`config.mk`:
```
export PLATFORM = ihp-sg13g2
export DESIGN_NAME = hbridge_driver
export DESIGN_NICKNAME = d
export VERILOG_FILES = /design/src/rtl/motor_pkg.sv /design/src/rtl/motor_channel.sv /design/src/rtl/hbridge_driver.sv
export SDC_FILE = /design/constraint.sdc
export NUM_CORES = 1
export LEC_CHECK = 0
export BUFFER_PORTS_ARGS = -buffer_cell sg13g2_buf_2
export CAP_MARGIN = 20
export CORE_ASPECT_RATIO = 1.2
export CORE_MARGIN = 30
export CORE_UTILIZATION = 42
export DETAILED_ROUTE_END_ITERATION = 10
export GPL_TIMING_DRIVEN = 0
export SETUP_SLACK_MARGIN = 0.05
export SLEW_MARGIN = 20
export SYNTH_ARGS = -nofsm -noshare
export SYNTH_HDL_FRONTEND = slang
export SYNTH_SLANG_ARGS = --single-unit
```
`constraint.sdc`:
```
create_clock -name clk -period 2.2 [get_ports clk]
set_input_delay 0.55 -clock clk [delete_from_list [all_inputs] [get_ports clk]]
set_output_delay 0.55 -clock clk [all_outputs]
set_load 0.02 [all_outputs]
```
`src/rtl/motor_pkg.sv`:
```
// Shared types for the two-channel H-bridge driver.
// Direction codes, channel states and request decode.
package motor_pkg;

  localparam logic [1:0] DIR_COAST = 2'b00;
  localparam logic [1:0] DIR_REV   = 2'b01;
  localparam logic [1:0] DIR_FWD   = 2'b10;
  localparam logic [1:0] DIR_BRAKE = 2'b11;

  typedef enum logic [2:0] {
    ST_OFF,
    ST_RAMP,
    ST_RUN,
    ST_BRAKE,
    ST_DEAD
  } ch_state_e;

  typedef enum logic [1:0] {
    REQ_OFF,
    REQ_DRIVE,
    REQ_BRAKE
  } req_kind_e;

  typedef struct packed {
    req_kind_e  kind;
    logic [1:0] dir;
  } ch_req_t;

  function automatic ch_req_t decode_req(
    input logic       en,
    input logic [1:0] pair
  );
    ch_req_t r;
    logic    drv;
    drv    = (pair == DIR_FWD) || (pair == DIR_REV);
    r.kind = REQ_OFF;
    r.dir  = DIR_COAST;
    unique case (1'b1)
      !en: r.kind = REQ_OFF;
      en && drv: begin
        r.kind = REQ_DRIVE;
        r.dir  = pair;
      end
      en && !drv: r.kind = REQ_BRAKE;
      default: r.kind = REQ_OFF;
    endcase
    return r;
  endfunction

endpackage

```
`src/rtl/motor_channel.sv`:
```
// One bridge channel: FSM, dead counter, duty ramp, output regs.
// Soft-start ramp is built only with MOTOR_SOFT_START_EN.
module motor_channel
  import motor_pkg::*;
#(
  parameter int PWM_BITS     = 8,
  parameter int DEADTIME_CYC = 50000,
  parameter int RAMP_DIV     = 1000,
  parameter int RAMP_STEP    = 4
) (
  input  logic                clk,
  input  logic                rst_n,
  input  logic                req_en_i,
  input  logic [1:0]          req_pair_i,
  input  logic [PWM_BITS-1:0] duty_max_i,
  input  logic [PWM_BITS-1:0] pwm_nxt_i,
  output logic [1:0]          hb_pair_o,
  output logic                hb_en_o,
  output logic                dead_busy_o
);

  localparam int DW = $clog2(DEADTIME_CYC + 1);

  typedef logic [PWM_BITS-1:0] duty_t;

  ch_state_e     state_q, state_d;
  logic [1:0]    dir_q, dir_d;
  duty_t         duty_q, duty_d;
  logic [DW-1:0] dead_q, dead_d;
  logic [1:0]    pair_q, pair_d;
  logic          en_q, en_d;
  logic          busy_q, busy_d;

  ch_req_t req;
  logic    drv_same;
  logic    brk_same;
  logic    go_dead;
  logic    take_req;

  assign req      = decode_req(req_en_i, req_pair_i);
  assign drv_same = (req.kind == REQ_DRIVE) && (req.dir == dir_q);
  assign brk_same = (req.kind == REQ_BRAKE);

`ifdef MOTOR_SOFT_START_EN
  localparam int VW = $clog2(RAMP_DIV + 1);

  logic [VW-1:0]     div_q, div_d;
  logic [PWM_BITS:0] ramp_sum;
  duty_t             ramp_nxt;
  logic              tick;

  // Wide add so the step never wraps past the ceiling.
  assign tick     = (div_q == VW'(RAMP_DIV - 1));
  assign ramp_sum = {1'b0, duty_q} + (PWM_BITS+1)'(RAMP_STEP);
  assign ramp_nxt = (ramp_sum >= {1'b0, duty_max_i})
                  ? duty_max_i
                  : ramp_sum[PWM_BITS-1:0];
`else
  logic unused_ramp_cfg;
  assign unused_ramp_cfg = (RAMP_DIV != 0) ^ (RAMP_STEP != 0);
`endif

  always_comb begin
    state_d  = state_q;
    dir_d    = dir_q;
    duty_d   = duty_q;
    dead_d   = dead_q;
    go_dead  = 1'b0;
    take_req = 1'b0;
`ifdef MOTOR_SOFT_START_EN
    div_d    = div_q;
`endif
    case (state_q)
      ST_OFF: begin
        duty_d   = '0;
        take_req = 1'b1;
      end
`ifdef MOTOR_SOFT_START_EN
      ST_RAMP: begin
        if (!drv_same) begin
          go_dead = 1'b1;
        end else if (tick) begin
          div_d  = '0;
          duty_d = ramp_nxt;
          if (ramp_nxt == duty_max_i) state_d = ST_RUN;
        end else begin
          div_d = div_q + 1'b1;
        end
      end
`endif
      ST_RUN: begin
        if (!drv_same) begin
          go_dead = 1'b1;
        end else if (duty_max_i < duty_q) begin
          duty_d = duty_max_i;
        end else if (duty_max_i > duty_q) begin
`ifdef MOTOR_SOFT_START_EN
          state_d = ST_RAMP;
          div_d   = '0;
`else
          duty_d  = duty_max_i;
`endif
        end
      end
      ST_BRAKE: begin
        if (!brk_same) go_dead = 1'b1;
      end
      ST_DEAD: begin
        if (dead_q == '0) take_req = 1'b1;
        else dead_d = dead_q - 1'b1;
      end
      default: state_d = ST_OFF;
    endcase

    if (go_dead) begin
      state_d = ST_DEAD;
      dead_d  = DW'(DEADTIME_CYC - 1);
      duty_d  = '0;
    end

    // Fresh start from OFF or after the coast interval.
    if (take_req) begin
      unique case (req.kind)
        REQ_DRIVE: begin
          dir_d = req.dir;
`ifdef MOTOR_SOFT_START_EN
          state_d = ST_RAMP;
          duty_d  = '0;
          div_d   = '0;
`else
          state_d = ST_RUN;
          duty_d  = duty_max_i;
`endif
        end
        REQ_BRAKE: begin
          state_d = ST_BRAKE;
          duty_d  = '0;
        end
        default: begin
          state_d = ST_OFF;
          duty_d  = '0;
        end
      endcase
    end
  end

  always_comb begin
    pair_d = DIR_COAST;
    en_d   = 1'b0;
    busy_d = 1'b0;
    case (state_d)
      ST_RAMP, ST_RUN: begin
        pair_d = dir_d;
        en_d   = (pwm_nxt_i < duty_d);
      end
      ST_BRAKE: begin
        pair_d = DIR_BRAKE;
        en_d   = 1'b1;
      end
      ST_DEAD: busy_d = 1'b1;
      default: ;
    endcase
  end

  always_ff @(posedge clk) begin
    if (!rst_n) begin
      state_q <= ST_OFF;
      dir_q   <= DIR_COAST;
      duty_q  <= '0;
      dead_q  <= '0;
      pair_q  <= DIR_COAST;
      en_q    <= 1'b0;
      busy_q  <= 1'b0;
    end else begin
      state_q <= state_d;
      dir_q   <= dir_d;
      duty_q  <= duty_d;
      dead_q  <= dead_d;
      pair_q  <= pair_d;
      en_q    <= en_d;
      busy_q  <= busy_d;
    end
  end

`ifdef MOTOR_SOFT_START_EN
  always_ff @(posedge clk) begin
    if (!rst_n) div_q <= '0;
    else        div_q <= div_d;
  end
`endif

  assign hb_pair_o   = pair_q;
  assign hb_en_o     = en_q;
  assign dead_busy_o = busy_q;

endmodule

```
`src/rtl/hbridge_driver.sv`:
```
// H-bridge driver top: request register, shared PWM counter, two channels.
// Build with MOTOR_SOFT_START_EN for the soft-start duty ramp.
module hbridge_driver
  import motor_pkg::*;
#(
  parameter int PWM_BITS     = 8,
  parameter int DEADTIME_CYC = 50000,
  parameter int RAMP_DIV     = 1000,
  parameter int RAMP_STEP    = 4
) (
  input  logic                clk,
  input  logic                rst_n,
  input  logic [3:0]          motor_in,
  input  logic [1:0]          motor_en,
  input  logic [PWM_BITS-1:0] duty_max,
  output logic [3:0]          hb_in,
  output logic [1:0]          hb_en,
  output logic [1:0]          dead_busy
);

  logic [3:0]          in_q;
  logic [1:0]          en_q;
  logic [PWM_BITS-1:0] dmax_q;
  logic [PWM_BITS-1:0] pwm_q, pwm_d;

  assign pwm_d = pwm_q + 1'b1;

  always_ff @(posedge clk) begin
    if (!rst_n) begin
      in_q   <= '0;
      en_q   <= '0;
      dmax_q <= '0;
      pwm_q  <= '0;
    end else begin
      in_q   <= motor_in;
      en_q   <= motor_en;
      dmax_q <= duty_max;
      pwm_q  <= pwm_d;
    end
  end

  // Channels compare against the post-edge count so hb_en lines up with it.
  motor_channel #(
    .PWM_BITS    (PWM_BITS),
    .DEADTIME_CYC(DEADTIME_CYC),
    .RAMP_DIV    (RAMP_DIV),
    .RAMP_STEP   (RAMP_STEP)
  ) u_ch_a (
    .clk        (clk),
    .rst_n      (rst_n),
    .req_en_i   (en_q[1]),
    .req_pair_i (in_q[3:2]),
    .duty_max_i (dmax_q),
    .pwm_nxt_i  (pwm_d),
    .hb_pair_o  (hb_in[3:2]),
    .hb_en_o    (hb_en[1]),
    .dead_busy_o(dead_busy[1])
  );

  motor_channel #(
    .PWM_BITS    (PWM_BITS),
    .DEADTIME_CYC(DEADTIME_CYC),
    .RAMP_DIV    (RAMP_DIV),
    .RAMP_STEP   (RAMP_STEP)
  ) u_ch_b (
    .clk        (clk),
    .rst_n      (rst_n),
    .req_en_i   (en_q[0]),
    .req_pair_i (in_q[1:0]),
    .duty_max_i (dmax_q),
    .pwm_nxt_i  (pwm_d),
    .hb_pair_o  (hb_in[1:0]),
    .hb_en_o    (hb_en[0]),
    .dead_busy_o(dead_busy[0])
  );

endmodule

```
# Yosys cells after proc, flatten, opt, wreduce, memory -nomap -nowiden
# Cells that the tools add are included.
# W data, S select, Z words.
# word_totals
reg_bits	88
output_inout_bits	8
inputBits	16
elab_cells	136
# op_classes
n_lt_le_gt_ge	6
n_reduce_logical	26
n_eq_ne	26
bitwise_logic	3
n_addsub	3
muxes	52
# ops
op	count
$mux W16	6
$mux W8	12
$logic_not A16 Y1	2
$lt A8 B8 Y1	4
$pmux W8 S2	2
$sub A16 B1 Y16 const B	2
$eq A3 B2 Y1 const B	8
$pmux W2 S2	6
$mux W3	6
$gt A8 B8 Y1	2
$eq A3 B3 Y1 const B	4
$mux W2	6
$pmux W1 S2	6
$add A8 B1 Y8 const B	1
$eq A2 B1 Y1 const B	4
$eq A2 B2 Y1 const B	4
$mux W1	8
$reduce_and A2 Y1	4
$reduce_or A2 Y1	4
$reduce_or A4 Y1	2
$eq A3 B1 Y1 const B	2
$logic_and A1 B1 Y1	6
$logic_not A3 Y1	2
$eq A2 B2 Y1	2
5 further kinds	11

# Depth between registers and ports, before layout
# Gate-level depths: netlist (run 1).
# depth
word_depth	14
ltp_mapped	14
mapped_depth_nobuf	10

# Modules after synthesis
# Synthesis (run 1) repeated with hierarchy kept, for this count alone.
# unflattened
hier_cells	490
area_unflattened_um2	8060.8
# by_module_without_submodules
module	n_inst	area_each_um2	cells_per_inst	seq_area_each_um2
motor_channel	2	3247.5	210	1567.6
hbridge_driver	1	1565.8	70	1077.8

# Worst setup path after synthesis (run 1)
# OpenSTA, ideal clock, no wires.
# synth_path
path_kind	reg2reg
start	register u_ch_a.dead_q[0]
end	register u_ch_a.en_q (netlist: u_ch_a.hb_en_o)
arrival_time_ns	1.568
synth_period_minus_slack_ns	1.708
path_slack_ns	0.492
setup_time_ns	0.139
n_path_buf	2
t_required_ns	2.061
path_stages_with_launch	13
path_cell_list	dfrbpq_1 > nor4_2 > nand4_1 > buf_4 > o21ai_1 > and2_2 > buf_8 > a221oi_1 > o21ai_1 > and4_1 > a22oi_1 > nand2b_1 > a221oi_1
# synth_between
elab_chain_len	7
word_cells_on_any_way	11
classes_between	order compare: 1; eq/ne: 3; mux: 5; reduce/logical: 2
# synth_lines
element	line_no	source
start: declaration	motor_channel.sv:29	logic [DW-1:0] dead_q, dead_d;
start signal: assignment	motor_channel.sv:170	dead_q <= '0;
start signal: assignment	motor_channel.sv:178	dead_q <= dead_d;
$logic_not A16 Y1 (*)	motor_channel.sv:109	if (dead_q == '0) take_req = 1'b1;
$mux W1 (*)	motor_channel.sv:109	
$pmux W1 S2 (*)	motor_channel.sv:73	case (state_q)
parallel branches: the longest is 3 deep, another holds $lt A8 B8 Y1	-	
$pmux W1 S2 (*)	motor_channel.sv:151	case (state_d)
end signal: assignment	motor_channel.sv:180	en_q <= en_d;
end: declaration	motor_channel.sv:31	logic en_q, en_d;
# Mark *: on every way between the ends.
# A chain may end at the register's enable or synchronous reset.

# Worst setup path in the final report (run 1)
# Same ends and word-level chain as after synthesis.

==> flow_metrics.env, run 1 <==
export IMPL_die_height_um=213.3
export IMPL_p_per_area_mw_per_mm2=434.6
export IMPL_clock_path_buffers=2
export IMPL_die_x_um=187.7
export IMPL_synth_comb_area_leader="simple AND/OR/NAND/NOR gates"
export IMPL_layout_common_cells="86 x dfrbpq_1, 86 x tiehi, 71 x nor2_1"
export IMPL_synth_area_mm2=0.008223
export IMPL_h_tree_depth=4
export IMPL_syn_inst=500
export IMPL_dpl_cell_area_mm2=0.009134
export IMPL_violations="max-fanout violations"
export IMPL_hp_start="u_ch_b.dead_q[15]"
export IMPL_wl_per_cell_um=21.82
export IMPL_cts_buffers=17
export IMPL_core_area_mm2=0.01923
export IMPL_synth_seq_cells=86
export IMPL_cts_tree="done"
export IMPL_synth_flop_cell="dfrbpq_1"
export IMPL_fin_tns_setup_ns=0
export IMPL_dp_hpwl_um=11040
export IMPL_num_io_pins=24
export IMPL_period_share_pct=90.74
export IMPL_detail_route_antenna_nets=0
export IMPL_finClkSkew_ns=0.009324
export IMPL_hold_class="register to register"
export IMPL_max_slew_margin_pct=86.94
export IMPL_ys_warnings_count=1
export IMPL_overflow=0
export IMPL_cp_startpoint="u_ch_a.dead_q[0]"
export IMPL_drtIter0Drc=257
export IMPL_grt_pass1_wl_um=22850
export IMPL_die_area_mm2=0.04004
export IMPL_critPathMaxFanout=8
export IMPL_tapCellCount=0
export IMPL_synth_xor_area_share_pct=5.473
export IMPL_antenna_found_initial=0
export IMPL_whs_ns=0.2975
export IMPL_final_cell_area_mm2=0.009963
export IMPL_finalCoreUtilization_pct=51.80
export IMPL_synth_sequential_area_ratio_pct=51.24
export IMPL_vias=3678
export IMPL_run_status="finished, violations left"
export IMPL_clk_pin_slew_ns=0.03
export IMPL_drt_first_pass_iters=4
export IMPL_fmax_mhz=500.9
export IMPL_cts_root_buf="buf_8"
export IMPL_port_buffers=22
export IMPL_antenna_cells=0
export IMPL_leakage_nw=629.7
export IMPL_tightest_slew_ns=0.3275
export IMPL_cap_viol_max_count=0
export IMPL_cts_sinks=86
export IMPL_rows=40
export IMPL_synth_simple_gate_area_share_pct=24.16
export IMPL_route_detailed_drc=0
export IMPL_gp_congestion=0.4806
export IMPL_slew_viol_final=0
export IMPL_grt_use_total_pct=4.986
export IMPL_required_ns=2.34
export IMPL_fin_crit_ns=1.996
export IMPL_initial_core_util_pct=42.75
export IMPL_setup_viol=0
export IMPL_rsz0062_at_grt="no"
export IMPL_syn_area_per_cell_um2=16.45
export IMPL_final_layout_size_suffix_gt1_share_pct=10.62
export IMPL_critPathKind="register to register"
export IMPL_fin_nets=658
export IMPL_r2r_start="u_ch_a.dead_q[0]"
export IMPL_cp_arrival_ns=2.14
export IMPL_grt_pass1_vias=3661
export IMPL_setup_worst_path_start_class="register"
export IMPL_area_growth_pct=21.16
export IMPL_synth_compound_area_share_pct=12.83
export IMPL_clk_latency_ns=0.30
export IMPL_ir_drop_mv=4.008
export IMPL_drv_fanout=1
export IMPL_grt_max_degree=17
export IMPL_synth_mux_area_fraction_pct=0
export IMPL_routed_via_density=5.658
export IMPL_cts_hold_buf=0
export IMPL_hold_viol_final=0
export IMPL_ys_types=35
export IMPL_finalWirelength_um=14180
export IMPL_end_kind="register"
## worst paths after layout
path                        to  slack (ns)  depth (start not counted)
max             u_ch_a.hb_en_o        0.20                         13
min          u_ch_b.dead_q[15]        0.30                          2
max reg2reg     u_ch_a.hb_en_o        0.20                         13
min reg2reg  u_ch_b.dead_q[15]        0.30                          2
## per-stage QoR
stage | setup WS [ns] | instances | total power, W
floorplan | 0.4924 | 585 | 0.002636
global placement | 0.2174 | 607 | 0.002726
detailed placement | -0.01511 | 620 | 0.002747
CTS | 0.1156 | 648 | 0.004363
global route | 0.05035 | 650 | 0.004483
finish | 0.2038 | 650 | 0.004329
## final cells by class
cell class	instances	area, um2
buffer	33	368.3
clock buffer	17	749.3
clock inverter	10	54.43
fill	1109	9270
inverter	26	141.5
multi-input combinational	354	3493
sequential	86	4213
tie	86	624.2
timing repair buffer	38	319.3
## logic make-up (layout without fill, tap and decap cells)
family / after synthesis / count (layout)
flops: 86 / 86
other cells: 1 / 86
compound gates: 103 / 103
buf+inv: 59 / 124
simple gates: 220 / 220
xor+xnor: 31 / 31
## sequential cells by signal, indices dropped and copies added (netlist names), 4 cells and up
register       flops
dmax_q             8
in_q               4
pwm_q              8
u_ch_a.dead_q     16
u_ch_a.duty_q      8
u_ch_b.dead_q     16
u_ch_b.duty_q      8
## where the power goes
part	switching (W)	total, W	internal (W)
combinational	0.000240	0.000426	0.000186
clock	0.000492	0.00159	0.00110
sequential	0.0000578	0.00231	0.00225
## cells in the mapped netlist (5+ instances only)
master	count	share of area, %
a21oi_1	35	3.9
a221oi_1	14	2.5
a22oi_1	21	2.8
and2_1	21	2.3
buf_1	18	1.6
buf_4	8	1.4
dfrbpq_1	86	51
inv_1	26	1.7
nand2_1	23	2.0
nand2b_1	9	0.99
nand3_1	14	1.5
nor2_1	71	6.3
nor2b_1	26	2.9
nor3_1	14	1.5
nor4_1	6	0.79
o21ai_1	31	3.4
or2_1	5	0.55
or3_1	5	0.77
xnor2_1	21	3.7
xor2_1	10	1.8
## layer usage
| layer | vias to the layer above | track usage (%) | routed length, um | part of all wire, % |
|---|---|---|---|---|
| Metal4 | 0 | 0.1566 | 691 | 4.9 |
| Metal2 | 1611 | 13.75 | 8119 | 57 |
| Metal3 | 94 | 6.915 | 5370 | 38 |
| Metal1 | 1973 | - | - | - |
| Metal5 | - | 0 | 0 | 0 |
## repair_timing
item                                    in CTS  in global routing
endpoints found under the setup margin       1                  2
setup buffers                                1                  2
resized for setup                            0                  2
pin swaps                                    1                  2
## worst max-delay path, stage by stage, from the launching register on
cell and delay (ns):
dfrbpq_1 0.21, nor4_2 0.20, nand4_1 0.15, buf_4 0.12, o21ai_1 0.11, and2_2 0.15
buf_8 0.08, buf_2 0.12, a221oi_1 0.09, o21ai_1 0.10, and4_1 0.18, a22oi_1 0.08
nand2b_1 0.10, a221oi_1 0.18
No activity file was read; power rests on OpenSTA's default activity.
==> run 2, diff against run 1 <==
--- a/config.mk
+++ b/config.mk
@@ -7,7 +7,6 @@
 export LEC_CHECK = 0
 export BUFFER_PORTS_ARGS = -buffer_cell sg13g2_buf_2
 export CAP_MARGIN = 20
-export CORE_ASPECT_RATIO = 1.2
 export CORE_MARGIN = 30
 export CORE_UTILIZATION = 42
 export DETAILED_ROUTE_END_ITERATION = 10
==> run 2 against run 1 <==
The flow still finishes with violations (max-fanout violations); sequential power is essentially flat; non-clock buffer count grew 9; clock power is essentially flat; die area shrank 0.18%; highest routed layer unchanged; design area grew 1.1%; core utilization grew 1.2 points.
==> flow_metrics.env, run 2 (synthesis gave the netlist of run 1 again) <==
export IMPL_run_status="finished, violations left"
export IMPL_violations="max-fanout violations"
export IMPL_p_per_area_mw_per_mm2=431.8
export IMPL_rows=36
export IMPL_cap_viol_max_count=0
export IMPL_max_slew_margin_pct=88.23
export IMPL_internal_power_w=0.003554
export IMPL_tapCellCount=0
export IMPL_clock_path_buffers=2
export IMPL_die_height_um=199.9
export IMPL_grt_use_total_pct=4.877
export IMPL_area_growth_pct=22.53
export IMPL_combinationalPowerShare_pct=10.1
export IMPL_path_cells="nor4_2 -> nand4_1 -> buf_4 -> o21ai_1 -> and2_2 -> buf_1 -> buf_1 -> a22oi_1 -> buf_2 -> nand3_1 -> and4_1 -> a22oi_1 -> nand2b_1 -> a221oi_1"
export IMPL_clk_pin_slew_ns=0.03
export IMPL_antenna_cells=0
export IMPL_power_share_clock_pct=36.7
export IMPL_period_share_pct=90.35
export IMPL_cts_root_buf="buf_8"
export IMPL_critPathMaxFanout=4
export IMPL_cp_arrival_ns=2.13
export IMPL_switchingPower_w=0.0007962
export IMPL_wl_per_cell_um=21.14
export IMPL_ir_drop_mv=6.057
export IMPL_core_area_mm2=0.01901
export IMPL_die_x_um=199.9
export IMPL_cp_startpoint="u_ch_a.dead_q[6]"
export IMPL_final_layout_size_suffix_gt1_share_pct=11.99
export IMPL_grt_max_degree=17
export IMPL_rsz0062_at_grt="no"
export IMPL_critPathKind="register to register"
export IMPL_crit_family="simple AND/OR/NAND/NOR gates"
export IMPL_setup_worst_path_start_class="register"
export IMPL_clk_latency_ns=0.30
export IMPL_hold_class="register to register"
export IMPL_initial_core_util_pct=43.26
export IMPL_layout_common_cells="86 x tiehi, 80 x dfrbpq_1, 71 x nor2_1"
export IMPL_leakage_nw=611.2
export IMPL_multi_input_area_mm2=0.003522
export IMPL_fin_tns_setup_ns=0
export IMPL_drtIter0Drc=120
export IMPL_cts_tree="done"
export IMPL_post_place_ws_ns=-0.07411
export IMPL_fin_crit_ns=1.988
export IMPL_detail_route_antenna_nets=0
export IMPL_num_io_pins=24
export IMPL_grt_pass1_vias=3651
export IMPL_h_tree_depth=4
export IMPL_vias=3657
export IMPL_hp_start="u_ch_b.dead_q[15]"
export IMPL_drv_fanout=1
export IMPL_route_detailed_drc=0
export IMPL_route_metal3_wl_um=5941
export IMPL_end_kind="register"
export IMPL_final_common_cell="tiehi"
export IMPL_finalWirelength_um=13930
export IMPL_required_ns=2.34
export IMPL_dp_hpwl_um=10690
export IMPL_netSwitchingFraction_pct=18.30
export IMPL_setup_viol=0
export IMPL_hold_viol_final=0
export IMPL_power_frac_seq_pct=53.2
export IMPL_finClkSkew_ns=0.01513
export IMPL_slowest_delay_ns=0.20
export IMPL_fin_nets=667
export IMPL_gp_congestion=0.4827
export IMPL_cts_buffers=17
export IMPL_cts_sinks=86
export IMPL_slew_viol_final=0
export IMPL_crit_slowest_cell="dfrbpq_2"
export IMPL_tightest_slew_ns=0.2950
export IMPL_timing_final_ws_setup_ns=0.2122
export IMPL_top_regs="u_ch_a.dead_q (16), u_ch_b.dead_q (16)"
export IMPL_fmax_mhz=503.1
export IMPL_seqCellArea_mm2=0.004224
export IMPL_cp_num_buf_inv=4
export IMPL_wl_metal2_um=7602
export IMPL_r2r_start="u_ch_a.dead_q[6]"
export IMPL_grt_pass1_wl_um=22250
export IMPL_die_area_mm2=0.03997
export IMPL_drt_first_pass_iters=4
export IMPL_port_buffers=22
export IMPL_fillers=1078
export IMPL_antenna_found_initial=0
export IMPL_routed_via_density=5.549
export IMPL_overflow=0
export IMPL_wl_metal4_um=387
==> run 2: cell count changes in the layout (fill, tap and decap cells not counted), moves of 2 or more <==
cell / change
buf_1: +8
dfrbpq_1: -6
dfrbpq_2: +6
nor4_1: -2
nor4_2: +2
==> run 2: layout make-up <==
class | instances | share of cell area, %
sequential | 86 | 41.92
multi-input combinational | 354 | 34.95
clock buffer | 17 | 7.437
tie | 86 | 6.195
timing repair buffer | 47 | 3.890
buffer | 33 | 3.656
inverter | 26 | 1.405
clock inverter | 10 | 0.5402
==> run 2: power by group through the flow <==
stage               combinational (W)  sequential [W]  clock [W]
global placement             0.000402         0.00232          0
finish                       0.000439         0.00231    0.00160
CTS                          0.000422         0.00231    0.00164
floorplan                    0.000322         0.00231          0
detailed placement           0.000419         0.00233          0
global route                 0.000490         0.00232    0.00169
==> run 2: path summary, 6_finish.rpt <==
kind                                           to  slack (ns)  depth (start not counted)
worst max-delay path               u_ch_a.hb_en_o        0.21                         14
worst min-delay path            u_ch_b.dead_q[15]        0.30                          2
worst max register to register     u_ch_a.hb_en_o        0.21                         14
worst min register to register  u_ch_b.dead_q[15]        0.30                          2
==> run 2: layer usage <==
layer	track usage, %	share of wire [%]
Metal2	12.09	55
Metal4	0.1556	2.8
Metal5	0	0
Metal3	7.733	43
==> run 2: tightest hold or removal path: stages (launching register included) <==
cell	delay, ns
dfrbpq_1	0.17
nand2_1	0.03
a21oi_1	0.05
==> run 2: what timing repair did <==
item | in CTS | in global routing
setup endpoints to repair | 1 | 2
hold buffers | 0 | 0
pin swaps | 1 | 16
setup buffers | 1 | 11
gates resized for setup | 1 | 12
==> run 2: through the flow <==
step | utilization [%] | instances | hold WS [ns] | cell area (um2) | total power, W
2_1_floorplan | - | 585 | 0.2777 | 8840 | 0.002636
3_3_place_gp | 47.56 | 607 | 0.2891 | 9039 | 0.002725
3_5_place_dp | 48.05 | 620 | 0.2926 | 9134 | 0.002746
4_1_cts | 52.33 | 648 | 0.3011 | 9947 | 0.004367
5_1_grt | 53.01 | 659 | 0.3245 | 10080 | 0.004504
6_report | 53.01 | 659 | 0.2971 | 10080 | 0.004350
==> run 3, diff against run 2 <==
--- a/config.mk
+++ b/config.mk
@@ -5,14 +5,13 @@
 export SDC_FILE = /design/constraint.sdc
 export NUM_CORES = 1
 export LEC_CHECK = 0
-export BUFFER_PORTS_ARGS = -buffer_cell sg13g2_buf_2
 export CAP_MARGIN = 20
 export CORE_MARGIN = 30
 export CORE_UTILIZATION = 42
 export DETAILED_ROUTE_END_ITERATION = 10
+export DONT_BUFFER_PORTS = 1
 export GPL_TIMING_DRIVEN = 0
 export SETUP_SLACK_MARGIN = 0.05
-export SLEW_MARGIN = 20
 export SYNTH_ARGS = -nofsm -noshare
 export SYNTH_HDL_FRONTEND = slang
 export SYNTH_SLANG_ARGS = --single-unit
==> run 3 against run 2 <==
The flow still finishes with violations (max-fanout violations); largest power group unchanged; largest cell class unchanged; cell count fell by 4.2%; first-iteration DRC count rose by 40%; setup slack got worse by 0.023 ns; sequential cell count did not move.
==> flow_metrics.env, run 3 (synthesis gave the netlist of run 1 again) <==
export IMPL_port_buffers=0
export IMPL_run_status="finished, violations left"
export IMPL_detail_route_antenna_nets=0
export IMPL_cts_root_buf="buf_8"
export IMPL_rrSetupSlack_ns=0.19
export IMPL_antenna_found_initial=0
export IMPL_vias=3641
export IMPL_wl_per_cell_um=22.23
export IMPL_grt_pass1_wl_um=22480
export IMPL_overflow=0
export IMPL_power_w=0.004325
export IMPL_dp_cells=598
export IMPL_hold_viol_final=0
export IMPL_slew_viol_final=0
export IMPL_required_ns=2.37
export IMPL_period_share_pct=91.41
export IMPL_num_io_pins=24
export IMPL_cp_startpoint="pwm_q[1]"
export IMPL_final_cells=631
export IMPL_reg2reg_depth=13
export IMPL_max_slew_margin_pct=86.62
export IMPL_layout_common_cells="86 x dfrbpq_1, 86 x tiehi, 71 x nor2_1"
export IMPL_drv_fanout=1
export IMPL_timing_final_ws_setup_ns=0.1890
export IMPL_rsz0062_at_grt="yes"
export IMPL_grt_max_degree=17
export IMPL_clock_path_buffers=2
export IMPL_rr_endpoint="u_ch_b.hb_en_o"
export IMPL_gp_congestion=0.4819
export IMPL_area_growth_pct=19.31
export IMPL_hold_class="register to register"
export IMPL_fin_crit_ns=2.011
export IMPL_drt_first_pass_iters=4
export IMPL_h_tree_depth=4
export IMPL_route_detailed_drc=0
export IMPL_finalWirelength_um=14030
export IMPL_tightest_slew_ns=0.3356
export IMPL_leakage_nw=625.2
export IMPL_rows=36
export IMPL_final_layout_size_suffix_gt1_share_pct=7.607
export IMPL_end_kind="register"
export IMPL_cts_tree="done"
export IMPL_die_height_um=199.9
export IMPL_critPathMaxFanout=8
export IMPL_whs_ns=0.3035
export IMPL_critPathKind="register to register"
export IMPL_antenna_cells=0
export IMPL_cts_hold_buf=0
export IMPL_ir_drop_mv=12.16
export IMPL_cts_sinks=86
export IMPL_tapCellCount=0
export IMPL_setup_viol=0
export IMPL_r2r_start="pwm_q[1]"
export IMPL_route_metal3_wl_um=6064
export IMPL_setup_worst_path_start_class="register"
export IMPL_finClkSkew_ns=0.01220
export IMPL_clk_latency_ns=0.30
export IMPL_wl_metal4_um=432
export IMPL_drtIter0Drc=168
export IMPL_initial_core_util_pct=43.26
export IMPL_clk_pin_slew_ns=0.03
export IMPL_post_place_ws_ns=-0.06611
export IMPL_p_per_area_mw_per_mm2=440.8
export IMPL_die_area_mm2=0.03997
export IMPL_wl_metal2_um=7523
export IMPL_routed_via_density=5.770
export IMPL_worstSetupEndpoint="u_ch_b.hb_en_o"
export IMPL_die_x_um=199.9
export IMPL_fmax_mhz=497.3
export IMPL_top_regs="u_ch_a.dead_q (16), u_ch_b.dead_q (16)"
export IMPL_cap_viol_max_count=0
export IMPL_cts_buffers=17
export IMPL_grt_pass1_vias=3666
export IMPL_fin_tns_setup_ns=0
export IMPL_grt_use_total_pct=4.950
export IMPL_violations="max-fanout violations"
export IMPL_fin_nets=639
export IMPL_core_area_mm2=0.01901
export IMPL_cp_arrival_ns=2.19
export IMPL_dp_hpwl_um=10810
run 3: changes by cell type in the layout (fill, tap and decap cells not counted), sizes merged:
cell | previous run | this run
buf | 97 | 69
run 3: critical path, cell delays in order, from the launching register on:
cell,delay [ns]
dfrbpq_1,0.18
buf_8,0.07
buf_1,0.16
and2_1,0.13
buf_1,0.12
nand2_1,0.14
nor2_2,0.19
nand4_1,0.19
xnor2_1,0.19
nor2_1,0.09
or3_1,0.17
or2_1,0.11
a22oi_1,0.09
nor3_2,0.06
run 3: metal layers:
layer	vias to the layer above	GRT usage (%)	share of wire, %
Metal3	82	8.065	43
Metal1	1940	-	-
Metal5	-	0	0.043
Metal2	1617	12.16	54
Metal4	2	0	3.1
run 3: final cells by class:
type                            count  area [um2]
Inverter                           26       141.5
Multi-Input combinational cell    354        3514
Buffer                             33       368.3
Fill cell                        1093        9197
Timing Repair Buffer               19       145.2
Clock buffer                       17       749.3
Clock inverter                     10       54.43
Sequential cell                    86        4213
Tie cell                           86       624.2
run 3: timing repair:
action	4_1_cts	5_1_grt
pin swaps	1	3
cloned	0	0
resized for setup	1	3
setup endpoints to repair	1	2
setup buffers	1	5
run 3: worst min path at each step:
| stage | from | endpoint | slack [ns] | cells after the start |
|---|---|---|---|---|
| after floorplan | u_ch_b.dead_q[15] | u_ch_b.dead_q[15] | 0.28 | 2 |
| after global placement | u_ch_b.dead_q[15] | u_ch_b.dead_q[15] | 0.29 | 2 |
| after detailed placement | u_ch_b.dead_q[15] | u_ch_b.dead_q[15] | 0.30 | 2 |
| after CTS | u_ch_b.dead_q[15] | u_ch_b.dead_q[15] | 0.31 | 2 |
| after global routing | motor_in[3] | in_q[3] | 0.29 | 1 |
| final | u_ch_b.dead_q[15] | u_ch_b.dead_q[15] | 0.30 | 2 |
run 3: report_power, final:
group	switching, W	total (W)	internal [W]
clock	0.000495	0.00160	0.00110
combinational	0.000236	0.000416	0.000180
sequential	0.0000605	0.00231	0.00225
total	0.000791	0.00432	0.00353
run 3: stage by stage:
stage | util (%) | cell area (um2)
global placement | 46.51 | 8840
CTS | 51.28 | 9747
global route | 51.61 | 9810
finish | 51.61 | 9810
floorplan | - | 8840
detailed placement | 47.00 | 8934
